[config.mk]
export PLATFORM = ihp-sg13g2
export DESIGN_NAME = alu_sequencer
export DESIGN_NICKNAME = d
export VERILOG_FILES = /design/src/rtl/alu_sequencer.sv
export SDC_FILE = /design/constraint.sdc
export NUM_CORES = 1
export LEC_CHECK = 0
export ABC_CLOCK_PERIOD_IN_PS = 1840
export BUFFER_PORTS_ARGS = -buffer_cell sg13g2_buf_2
export CORE_UTILIZATION = 30
export DETAILED_ROUTE_END_ITERATION = 10
export GPL_TIMING_DRIVEN = 0
export SYNTH_ARGS = -nofsm -noshare
export SYNTH_HDL_FRONTEND = slang
export SYNTH_SLANG_ARGS = --single-unit
[constraint.sdc]
create_clock -name clk -period 1.84 [get_ports clk]
set_input_delay 0.276 -clock clk [delete_from_list [all_inputs] [get_ports clk]]
set_output_delay 0.276 -clock clk [all_outputs]
set_load 0.03 [all_outputs]
[src/rtl/alu_sequencer.sv]
// Command-driven front end for the 8-bit combinational ALU: it fetches operands from a small
// register file, drives the ALU, writes the result back and returns it over a valid/ready channel.
module alu_sequencer #(
    parameter int unsigned DATA_W = 8,
    parameter int unsigned AW     = 2
) (
    input  logic              clk,
    input  logic              rst,
    input  logic              cmd_valid,
    output logic              cmd_ready,
    input  logic [1:0]        cmd_op,
    input  logic [3:0]        cmd_sel,
    input  logic [AW-1:0]     cmd_rd,
    input  logic [AW-1:0]     cmd_rs1,
    input  logic [AW-1:0]     cmd_rs2,
    input  logic [DATA_W-1:0] cmd_imm,
    output logic [DATA_W-1:0] alu_a,
    output logic [DATA_W-1:0] alu_b,
    output logic [3:0]        alu_sel,
    input  logic [DATA_W-1:0] alu_out,
    input  logic              alu_carryout,
    output logic              rsp_valid,
    input  logic              rsp_ready,
    output logic [DATA_W-1:0] rsp_data,
    output logic              rsp_carry,
    output logic              rsp_err
);

    localparam logic [1:0] IDLE = 2'd0;
    localparam logic [1:0] EXEC = 2'd1;
    localparam logic [1:0] RESP = 2'd2;

    localparam logic [1:0] OP_ALU = 2'b00;
    localparam logic [1:0] OP_LI  = 2'b01;
    localparam logic [1:0] OP_RD  = 2'b10;

    localparam logic [3:0] SEL_ADD = 4'b0000;
    localparam logic [3:0] SEL_DIV = 4'b0011;

    localparam int unsigned DEPTH = 1 << AW;

    logic [1:0]        state;
    logic [DATA_W-1:0] regs [DEPTH];
    logic [AW-1:0]     rd_q;
    logic              div_zero;
    logic [DATA_W-1:0] result;

    assign cmd_ready = (state == IDLE);
    assign rsp_valid = (state == RESP);

    // A zero divisor makes the ALU output meaningless; substitute all-ones and flag it.
    always_comb begin
        div_zero = (alu_sel == SEL_DIV) && (alu_b == '0);
        result   = div_zero ? '1 : alu_out;
    end

    always_ff @(posedge clk or posedge rst) begin
        if (rst) begin
            state     <= IDLE;
            rd_q      <= '0;
            alu_a     <= '0;
            alu_b     <= '0;
            alu_sel   <= '0;
            rsp_data  <= '0;
            rsp_carry <= 1'b0;
            rsp_err   <= 1'b0;
            for (int unsigned i = 0; i < DEPTH; i++) begin
                regs[i] <= '0;
            end
        end else begin
            case (state)
                IDLE: begin
                    if (cmd_valid) begin
                        rsp_carry <= 1'b0;
                        rsp_err   <= 1'b0;
                        case (cmd_op)
                            OP_ALU: begin
                                alu_a   <= regs[cmd_rs1];
                                alu_b   <= regs[cmd_rs2];
                                alu_sel <= cmd_sel;
                                rd_q    <= cmd_rd;
                                state   <= EXEC;
                            end
                            OP_LI: begin
                                regs[cmd_rd] <= cmd_imm;
                                rsp_data     <= cmd_imm;
                                state        <= RESP;
                            end
                            OP_RD: begin
                                rsp_data <= regs[cmd_rs1];
                                state    <= RESP;
                            end
                            default: begin
                                rsp_data <= '0;
                                state    <= RESP;
                            end
                        endcase
                    end
                end
                EXEC: begin
                    regs[rd_q] <= result;
                    rsp_data   <= result;
                    rsp_carry  <= (alu_sel == SEL_ADD) ? alu_carryout : 1'b0;
                    rsp_err    <= div_zero;
                    state      <= RESP;
                end
                RESP: begin
                    if (rsp_ready) begin
                        state <= IDLE;
                    end
                end
                default: state <= IDLE;
            endcase
        end
    end

endmodule
---- Yosys cells after proc, flatten, opt, wreduce, memory -nomap -nowiden ----
Index checks and enable logic that the tools add are counted.
word-level totals
  register bits after elaboration ......... 66
  input port bits ......................... 33
  output and inout bits ................... 32
  logic and storage cells ................. 71
cells by class
  mux-type cells .......................... 27
  equal/unequal tests ..................... 9
  magnitude comparators ................... 6
  reductions and logical operators ........ 13
  bitwise operators ....................... 4
operators with widths
  cell                  number
  $bwmux W32            2
  $mux W32              2
  $mux W8               8
  $pmux W32 S2          1
  $bmux W8 S2           2
  $demux W8 S2          2
  $pmux W8 S3           1
  $pmux W8 S2           1
  $ge A3 B3 Y1 const B  4
  $not A2 Y3            4
  $reduce_and A3 Y1     3
  $logic_not A8 Y1      1
  $lt A3 B1 Y1 const B  2
  $mux W2               3
  $pmux W2 S3           1
  $eq A2 B1 Y1 const B  2
  $eq A2 B2 Y1 const B  2
  $eq A4 B2 Y1 const B  1
  $logic_not A2 Y1      2
  $logic_not A4 Y1      1
  $ne A2 B1 Y1 const B  2
  $ne A2 B2 Y1 const B  2
  $pmux W1 S2           2
  $reduce_and A2 Y1     2
  other kinds (3)       6

---- Longest topological paths before layout ----
Gate-level depths: netlist of run 1.
  depth in word-level cells ............... 9
  depth in mapped cells ................... 8
  depth with buffers taken out ............ 5

---- Worst setup path after synthesis of run 1 ----
No wires, ideal clock.
  path kind ............................... input port to flip-flop
  start ................................... input port cmd_op[1]
  end ..................................... register alu_b[5]
  data required time ...................... 1.717 ns
  library setup time ...................... 0.123 ns
  stages on the path ...................... 4
  path buffers ............................ 1
  path slack .............................. 0.775 ns
  data arrival time ....................... 0.942 ns
  cell sequence ........................... nand2b_1 nor4_2 buf_8 mux2_1
on the way
  cells in the longest elaborated chain, start to end .. 2
RTL lines
  item                                RTL line  source
  start: declaration                  11        input logic [1:0] cmd_op,
  $logic_not A2 Y1                    76        case (cmd_op)
  $reduce_and A3 Y1 (no source line)  n/a
  end signal: assignment              79        alu_b <= regs[cmd_rs2];
  end: declaration                    18        output logic [DATA_W-1:0] alu_b,
No other way between the ends.
A chain may end at the register's enable or synchronous reset.

---- Final worst setup path of run 1 ----
  start ................................... register state[0]
  end ..................................... register regs[7] in the netlist's numbering
on the way
  cells in the longest elaborated chain, start to end .. 3
  elaborated cells on any way between the ends .. 7
  those cells by class .................... 3 x eq/ne; 1 x mux; 3 x reduce/logical
RTL lines
  item                                                         RTL line  source
  start: declaration                                           42        logic [1:0] state;
  start signal: assignment                                     59        state <= IDLE;
  start signal: assignment                                     82        state <= EXEC;
  start signal: assignment                                     87        state <= RESP;
  $logic_not A2 Y1 or $eq A2 B1 Y1 (tied branches)             71        case (state)
  $ne A2 B1 Y1 (no source line), or another cell as far along  n/a
  $reduce_and A3 Y1 (no source line)                           n/a
  end signal: indexed assignment                               85        regs[cmd_rd] <= cmd_imm;
  end signal: indexed assignment                               101       regs[rd_q] <= result;
  end: declaration                                             43        logic [DATA_W-1:0] regs [DEPTH];
Several ways; a longest one is shown, not always the timed one.

==> results.py, run 1 <==
metrics = {
    "pwr": {
        "leakage_nw": 924,
        "peakVddDrop_mv": 4.42,
        "p_comb_frac": 0.217,
        "switching_share": 0.248,
        "internal_power_mw": 4.56,
        "clockPowerShare": 0.308,
        "power_switching_mw": 1.50,
        "seqPwrFrac": 0.474,
        "p_per_area_nw_per_um2": 713,
    },
    "clock_tree": {
        "htreeDepth": 4,
        "cts_buffers": 17,
        "root_buffer": "buf_8",
        "clkSinkCount": 66,
        "cts_setup_buffers": 0,
        "cts_resized": 0,
        "cts_tree": "built",
        "clkTransAtPathRegs_ns": 0.03,
        "clockBufferDepth": 2,
        "cts_hold_buf": 0,
        "clk_latency_ns": 0.29,
    },
    "global_routing": {
        "grt_max_degree": 17,
        "grt_pass1_vias": 3506,
        "grt.metal3_usage": 0.104,
        "track_usage": 0.0692,
        "grt_pass1_wl_um": 26600,
        "antenna_found_initial": 0,
        "grt_overflow": 0,
        "use_metal2": 0.172,
        "top_usage_layer": "Metal2",
        "metal4_usage": 0.00983,
    },
    "timing": {
        "max_slew.worst_pin.slew_ns": 0.445,
        "finalHoldViolCount": 0,
        "drv_slew": 0,
        "final.setup_skew_ns": 0.00314,
        "hold_slack_ns": 0.175,
        "finalSetupViolCount": 0,
        "post-route-period-util": 0.929,
        "rsz0062_at_grt": "no",
        "fin_tns_setup_ns": 0,
        "drv_fanout": 1,
        "relSlewSlack": 0.823,
        "min_period_ns": 1.71,
        "fmax_mhz": 585,
    },
    "routing": {
        "drc": 0,
        "drt_iter0_drc": 190,
        "drtPass1Iterations": 4,
        "vias": 3316,
        "drt.antenna.violating_nets": 0,
        "detail_route.wl_per_cell_um": 35.5,
        "drt_wl_total_um": 17700,
        "vias_per_cell": 6.66,
    },
    "worst_setup_path": {
        "r2r_end": "regs[7]",
        "endpoint_kind": "flip-flop",
        "worst_path_largest_cell_delay_ns": 0.27,
        "arrival_ns": 1.88,
        "r2r_setup_slack_ns": 0.13,
        "crit_path_start_kind": "flip-flop",
        "crit_required_ns": 2.01,
        "path_cells": "buf_16 -> nor2b_2 -> buf_8 -> buf_1 -> nand2_2 -> buf_4 -> buf_1 -> a21oi_2 -> nor2_1 -> a21oi_1",
        "crit_top_cell": "buf_1",
        "path_max_fanout": 8,
        "reg2reg_from": "state[0]",
        "ff2ff_path_depth": 10,
        "crit_type": "flip-flop to flip-flop",
        "slowest_stage": "a21oi_2",
    },
    "cells_and_area": {
        "finalNonFillerCells": 498,
        "final_common_cell": "buf_2",
        "mostFrequentLayoutCells": "67 x buf_2, 66 x dfrbpq_1, 52 x inv_1, 44 x mux2_1, 40 x o21ai_1",
        "final_nets": 519,
        "final_area_um2": 8510,
        "fillerInstances": 1410,
        "area_delta_synth_final_pct": 22.4,
        "diodes": 0,
        "drive_gt1_frac": 0.223,
    },
    "worst_hold_path": {
        "hold_depth": 2,
        "hold_path_class": "input pin to flip-flop",
        "hold_end": "alu_sel[3]",
        "worstHoldStart": "cmd_sel[3]",
    },
    "synth": {
        "ys_seq_area_frac": 0.465,
        "synth.distinct_cells": 31,
        "netlist_area_um2": 6950,
        "synth_cells": 381,
        "avgSynthCellArea_um2": 18.3,
        "syn_nets": 414,
        "synthFlopType": "dfrbpq_1",
        "synth-seq-cells": 66,
        "synth_warnings": 1,
    },
    "floorplanning": {
        "chipWidth_um": 187,
        "nWellTaps": 0,
        "fp.dieH_um": 187,
        "core-area_um2": 22400,
        "dieArea_um2": 35100,
        "rows": 39,
        "ios": 65,
        "initial_core_util": 0.311,
    },
    "placed_design": {
        "placed_area_um2": 7690,
        "dp.cells": 467,
        "place_hpwl_um": 13200,
        "place_congestion": 0.489,
        "port_buffers": 60,
    },
    "run": {
        "maxCapViolations": 0,
    },
    "outcome": {
        "violations": "max-fanout violations",
        "outcome": "finished, violations left",
    },
}
[power by group through the flow]
stage	Sequential, mW	Clock [mW]	Combinational (mW)
5_1_grt	2.93	1.95	1.44
3_3_place_gp	2.88	0	1.29
4_1_cts	2.88	1.88	1.34
2_1_floorplan	3.06	0	0.669
3_5_place_dp	2.89	0	1.32
6_report	2.88	1.87	1.32
[how the worst max path moves through the flow]
stage	start	end	slack, ns	cells after the start
after floorplan	rst	alu_a[0]	0.20	1
after global placement	rst	alu_a[2]	-0.29	2
final	state[0]	regs[7]	0.13	10
after detailed placement	state[0]	regs[2]	0.16	10
after global routing	state[0]	regs[3]	0.03	10
after CTS	state[0]	regs[3]	0.13	10
[through the flow]
step                      utilization  setup slack, ns  total power, mW
after floorplan                     -            0.202             3.73
after global placement          0.335           -0.294             4.17
after detailed placement        0.344            0.162             4.22
after CTS                       0.381            0.129             6.10
after global routing            0.381           0.0303             6.32
final                           0.381            0.130             6.07
[synthesized netlist by cell type, drive strengths merged (6+ instances only)]
master,number,area [µm²]
dfrbpq,66,3230
mux2,44,798
o21ai,40,363
inv,38,207
a22oi,33,358
buf,27,428
nand2b,22,205
a21oi,20,209
nand3,16,145
or2,16,145
nor2,14,105
nand3b,10,127
mux4,9,343
nor2b,6,61.7
[sequential cells by signal, summed over array words and instances (netlist names)]
signal,flops
regs,32
alu_a,8
alu_b,8
rsp_data,8
alu_sel,4
rd_q,2
state,2
rsp_carry,1
rsp_err,1
[cell families after synthesis]
group	share of synthesized area
DFF	0.465
buffers and inverters	0.0913
muxes	0.164
AOI/OAI and AO/OA	0.141
and+or+nand+nor	0.139
[layer usage]
metal | wire length, µm | vias to the layer above
Metal5 | 12 | -
Metal4 | 1440 | 4
Metal1 | - | 1627
Metal3 | 7410 | 162
Metal2 | 8800 | 1523
[cell type report]
| type | instances | area, µm² | area share |
|---|---|---|---|
| flip-flops and latches | 66 | 3230 | 0.380 |
| multi-input cells | 250 | 3090 | 0.363 |
| clock buffers | 17 | 749 | 0.0880 |
| repair buffers | 86 | 733 | 0.0861 |
| plain buffers | 27 | 428 | 0.0503 |
| inverters | 38 | 207 | 0.0243 |
| clock inverters | 14 | 76.2 | 0.00895 |
[worst max-delay path, delay by kind of cell, from the launching register on]
kind / cells / cell delay [ns]
buf+inv: 5 / 0.71
compound gates: 2 / 0.34
simple gates: 3 / 0.32
flops: 1 / 0.21
No activity file was read; power rests on OpenSTA's default activity.
==> inputs of run 2 (changes only) <==
Settings changed: PLACE_DENSITY set to 0.59.
==> run 2 against run 1 <==
  * Cell area rose by 0.28%
  * Flip-flop and latch count unchanged
  * Maximum frequency increased by 3.1%
  * Final cell count increased by 0.20%
  * Clock skew is 0.0034 ns higher
  * Non-clock buffer count grew 1
  * The run still ends with max-fanout violations unresolved
  * First-iteration DRC count grew 27%
  * Global-route usage down 0.091 points
  * Critical path depth up 1
==> results.py, run 2 (synthesis gave the netlist of run 1 again) <==
metrics = {
    "timing": {
        "finalSetupViolCount": 0,
        "min_period_ns": 1.66,
        "drv_fanout": 1,
        "relSlewSlack": 0.827,
        "drv_slew": 0,
        "fmax_mhz": 603,
        "finalHoldViolCount": 0,
        "max_slew.worst_pin.slew_ns": 0.434,
        "rsz0062_at_grt": "no",
        "final.setup_skew_ns": 0.00654,
        "post-route-period-util": 0.901,
    },
    "routing": {
        "vias_per_cell": 6.68,
        "route.metal4.wl_um": 1310,
        "vias": 3331,
        "detail_route.wl_per_cell_um": 35.5,
        "drtPass1Iterations": 4,
        "dr_wl_metal3_um": 7810,
        "drc": 0,
        "drt_iter0_drc": 242,
        "drt.antenna.violating_nets": 0,
        "route.top_layer_used": "Metal5",
        "wl_metal2_um": 8580,
        "drt_wl_total_um": 17700,
    },
    "cells_and_area": {
        "fillerInstances": 1416,
        "area_delta_synth_final_pct": 22.7,
        "final_nets": 520,
        "mostFrequentLayoutCells": "67 x buf_2, 66 x dfrbpq_1, 52 x inv_1, 44 x mux2_1, 40 x o21ai_1",
        "postLayoutCoreUtil": 0.382,
        "final_common_cell": "buf_2",
        "largest_reg_flops": 32,
        "finalNonFillerCells": 499,
        "diodes": 0,
        "regMostFlops": "regs",
        "drive_gt1_frac": 0.224,
    },
    "global_routing": {
        "track_usage": 0.0683,
        "grt_overflow": 0,
        "grt_pass1_vias": 3373,
        "grt_max_degree": 17,
        "grt_pass1_wl_um": 26300,
        "antenna_found_initial": 0,
    },
    "worst_setup_path": {
        "arrival_ns": 1.82,
        "endpoint_kind": "flip-flop",
        "crit_type": "flip-flop to flip-flop",
        "crit_required_ns": 2.00,
        "path_max_fanout": 8,
        "slowest_stage": "buf_1",
        "crit_path_start_kind": "flip-flop",
        "path_cells": "buf_16 -> nor2b_2 -> buf_8 -> buf_1 -> nand2_2 -> buf_4 -> buf_1 -> a21oi_2 -> buf_8 -> nor2_1 -> a21oi_1",
        "worst_path_largest_cell_delay_ns": 0.22,
    },
    "clock_tree": {
        "cts_tree": "built",
        "cts_hold_buf": 0,
        "clockBufferDepth": 2,
        "root_buffer": "buf_8",
        "clkTransAtPathRegs_ns": 0.03,
        "cts_resized": 0,
        "htreeDepth": 4,
        "cts_buffers": 17,
        "clkSinkCount": 66,
        "clk_latency_ns": 0.29,
    },
    "floorplanning": {
        "nWellTaps": 0,
        "core-area_um2": 22400,
        "fp.dieH_um": 187,
        "initial_core_util": 0.311,
        "dieArea_um2": 35100,
        "ios": 65,
        "rows": 39,
        "chipWidth_um": 187,
    },
    "pwr": {
        "p_per_area_nw_per_um2": 710,
        "leakage_nw": 924,
        "peakVddDrop_mv": 6.19,
    },
    "placed_design": {
        "place_congestion": 0.490,
        "dp.cells": 467,
        "port_buffers": 60,
        "place_hpwl_um": 13100,
    },
    "outcome": {
        "violations": "max-fanout violations",
        "outcome": "finished, violations left",
    },
    "run": {
        "maxCapViolations": 0,
    },
    "worst_hold_path": {
        "hold_path_class": "input pin to flip-flop",
    },
}
## run 2: cell count changes in the layout (fill, tap and decap cells not counted)
cell,delta
buf_8,+1
## run 2: worst paths after layout
path	startpoint	end	slack, ns	depth (start not counted)
max	state[0]	regs[4]	0.18	11
min	rsp_ready	state[1]	0.17	3
max reg2reg	state[0]	regs[4]	0.18	11
min reg2reg	rsp_data[7]	rsp_data[7]	0.30	2
max in group asynchronous	rst	regs[22]	0.87	5
min in group asynchronous	rst	alu_sel[1]	0.40	3
## run 2: worst max-delay path: cells and delay by family, from the launching register on
kind	cells	cell delay, ns
buf+inv	6	0.83
flops	1	0.21
simple gates	3	0.28
compound gates	2	0.20
## run 2: power by group
part	internal (mW)	switching, mW
Sequential	2.63	0.249
Clock	1.32	0.545
Combinational	0.613	0.697
Total	4.57	1.49
## run 2: layout make-up
cell class | count | area [µm²] | area share
flip-flops and latches | 66 | 3230 | 0.379
multi-input cells | 250 | 3090 | 0.362
repair buffers | 87 | 757 | 0.0886
clock buffers | 17 | 749 | 0.0878
plain buffers | 27 | 428 | 0.0502
inverters | 38 | 207 | 0.0242
clock inverters | 14 | 76.2 | 0.00893
## run 2: per-layer routing
metal	track usage	vias to the layer above
Metal4	0.00555	4
Metal2	0.168	1546
Metal3	0.107	155
Metal1	-	1626
Metal5	0	-
## run 2: through the flow
stage | hold slack (ns) | setup WS, ns | total power [mW] | instance area [µm²] | TNS (ns)
2_1_floorplan | 0.273 | 0.202 | 3.73 | 6950 | 0
6_report | 0.168 | 0.181 | 6.06 | 8540 | 0
3_5_place_dp | 0.294 | 0.137 | 4.21 | 7690 | 0
5_1_grt | 0.144 | 0.101 | 6.31 | 8540 | 0
4_1_cts | 0.149 | 0.119 | 6.09 | 8510 | 0
3_3_place_gp | 0.292 | -0.321 | 4.18 | 7500 | -20.24
## run 2: what timing repair did
action / CTS / global route
hold endpoints to repair: 0 / 0
setup endpoints to repair: 0 / 2
setup buffers: 0 / 1
==> inputs of run 3 (changes only) <==
Settings changed: MAX_ROUTING_LAYER set to Metal4.
==> run 3 against run 2 <==
  * The run still ends with max-fanout violations unresolved
  * Final cell count stayed put
  * Clock skew shrank 0.0014 ns
  * Worst hold slack about the same
  * Clock-buffer cell count stayed put
  * Combinational power about the same
  * Non-clock buffer count is the same
  * First-iteration DRC count up 1.2%
  * Critical path depth did not move
  * Register-to-register slack barely moved
  * Flip-flop and latch count unchanged
  * Cell area unchanged
  * Critical path type unchanged
  * Critical endpoint unchanged
==> results.py, run 3 (synthesis gave the netlist of run 1 again) <==
metrics = {
    "routing": {
        "detail_route.wl_per_cell_um": 35.5,
        "drtPass1Iterations": 5,
        "drt_iter0_drc": 245,
        "vias": 3368,
        "drt.antenna.violating_nets": 0,
        "vias_per_cell": 6.75,
        "drt_wl_total_um": 17700,
        "drc": 0,
    },
    "worst_setup_path": {
        "cp-startpoint": "state[0]",
        "reg2reg_from": "state[0]",
        "slowest_stage": "buf_1",
        "crit_path_start_kind": "flip-flop",
        "worst_path_largest_cell_delay_ns": 0.22,
        "r2r_setup_slack_ns": 0.18,
        "path_max_fanout": 8,
        "crit_end": "regs[4]",
        "endpoint_kind": "flip-flop",
        "ff2ff_path_depth": 11,
        "arrival_ns": 1.83,
        "crit_required_ns": 2.00,
        "crit_type": "flip-flop to flip-flop",
        "r2r_end": "regs[4]",
        "path_cells": "buf_16 -> nor2b_2 -> buf_8 -> buf_1 -> nand2_2 -> buf_4 -> buf_1 -> a21oi_2 -> buf_8 -> nor2_1 -> a21oi_1",
    },
    "clock_tree": {
        "clkSinkCount": 66,
        "cts_resized": 0,
        "clockBufferDepth": 2,
        "htreeDepth": 4,
        "cts_buffers": 17,
        "cts_tree": "built",
        "cts_hold_buf": 0,
        "clk_latency_ns": 0.29,
        "clkTransAtPathRegs_ns": 0.03,
        "cts_setup_buffers": 0,
        "root_buffer": "buf_8",
    },
    "floorplanning": {
        "core-area_um2": 22400,
        "initial_core_util": 0.311,
        "dieArea_um2": 35100,
        "chipWidth_um": 187,
        "nWellTaps": 0,
        "ios": 65,
        "rows": 39,
        "fp.dieH_um": 187,
    },
    "worst_hold_path": {
        "hold_depth": 3,
        "hold_path_class": "input pin to flip-flop",
    },
    "timing": {
        "max_slew.worst_pin.slew_ns": 0.428,
        "finalSetupViolCount": 0,
        "final.setup_skew_ns": 0.00518,
        "drv_slew": 0,
        "post-route-period-util": 0.905,
        "fin_tns_setup_ns": 0,
        "fmax_mhz": 601,
        "rsz0062_at_grt": "no",
        "min_period_ns": 1.66,
        "finalHoldViolCount": 0,
        "relSlewSlack": 0.829,
        "drv_fanout": 1,
    },
    "run": {
        "maxCapViolations": 0,
    },
    "global_routing": {
        "grt.metal3_usage": 0.107,
        "grt_pass1_wl_um": 26300,
        "metal4_usage": 0.00555,
        "grt_overflow": 0,
        "use_metal2": 0.169,
        "grt_pass1_vias": 3393,
        "antenna_found_initial": 0,
        "track_usage": 0.0948,
        "top_usage_layer": "Metal2",
        "grt_max_degree": 17,
    },
    "pwr": {
        "leakage_nw": 924,
        "p_per_area_nw_per_um2": 710,
        "peakVddDrop_mv": 6.17,
    },
    "cells_and_area": {
        "drive_gt1_frac": 0.224,
        "diodes": 0,
        "regMostFlops": "regs",
        "largest_reg_flops": 32,
        "mostFrequentLayoutCells": "67 x buf_2, 66 x dfrbpq_1, 52 x inv_1, 44 x mux2_1, 40 x o21ai_1",
        "final_common_cell": "buf_2",
        "area_delta_synth_final_pct": 22.7,
        "final_nets": 520,
        "postLayoutCoreUtil": 0.382,
        "final_area_um2": 8540,
    },
    "placed_design": {
        "placed_area_um2": 7690,
        "port_buffers": 60,
        "place_congestion": 0.605,
        "place_hpwl_um": 13100,
    },
    "outcome": {
        "outcome": "finished, violations left",
        "violations": "max-fanout violations",
    },
}
==> run 3: cell counts in the layout (fill, tap and decap cells not counted) <==
Identical to the previous run, type by type.
==> run 3: critical path, delay by kind of cell, from the launching register on <==
family | cells | cell delay (ns)
and+or+nand+nor | 3 | 0.28
AOI/OAI and AO/OA | 2 | 0.20
buffers and inverters | 6 | 0.83
DFF | 1 | 0.21
==> run 3: per-layer routing <==
layer | wire length, µm | part of all wire
Metal5 | 0 | 0
Metal4 | 1010 | 0.057
Metal3 | 7820 | 0.44
Metal2 | 8900 | 0.50
==> run 3: cell type report <==
class	instances	area (µm²)
Fill cell	1416	13800
Inverter	38	207
Clock buffer	17	749
Buffer	27	428
Multi-Input combinational cell	250	3090
Clock inverter	14	76.2
Timing Repair Buffer	87	757
Sequential cell	66	3230
==> run 3: stage by stage <==
stage / total power, mW / hold WS [ns] / worst slack (ns) / instances
2_1_floorplan: 3.73 / 0.273 / 0.202 / 381
3_3_place_gp: 4.18 / 0.292 / -0.321 / 441
3_5_place_dp: 4.21 / 0.294 / 0.137 / 467
4_1_cts: 6.09 / 0.149 / 0.119 / 498
5_1_grt: 6.31 / 0.143 / 0.101 / 499
6_report: 6.06 / 0.168 / 0.175 / 499
==> run 3: where the power goes <==
| group | internal [mW] | switching [mW] | total [mW] |
|---|---|---|---|
| Sequential | 2.63 | 0.248 | 2.88 |
| Combinational | 0.614 | 0.698 | 1.31 |
| Clock | 1.32 | 0.545 | 1.87 |
| Total | 4.57 | 1.49 | 6.06 |
==> run 3: worst min path at each step <==
stage / startpoint / to / slack (ns)
finish: rsp_ready / state[1] / 0.17
global route: rsp_ready / state[1] / 0.14
CTS: rsp_ready / state[1] / 0.15
detailed placement: rsp_data[5] / rsp_data[5] / 0.29
global placement: rsp_data[5] / rsp_data[5] / 0.29
floorplan: regs[31] / regs[31] / 0.27
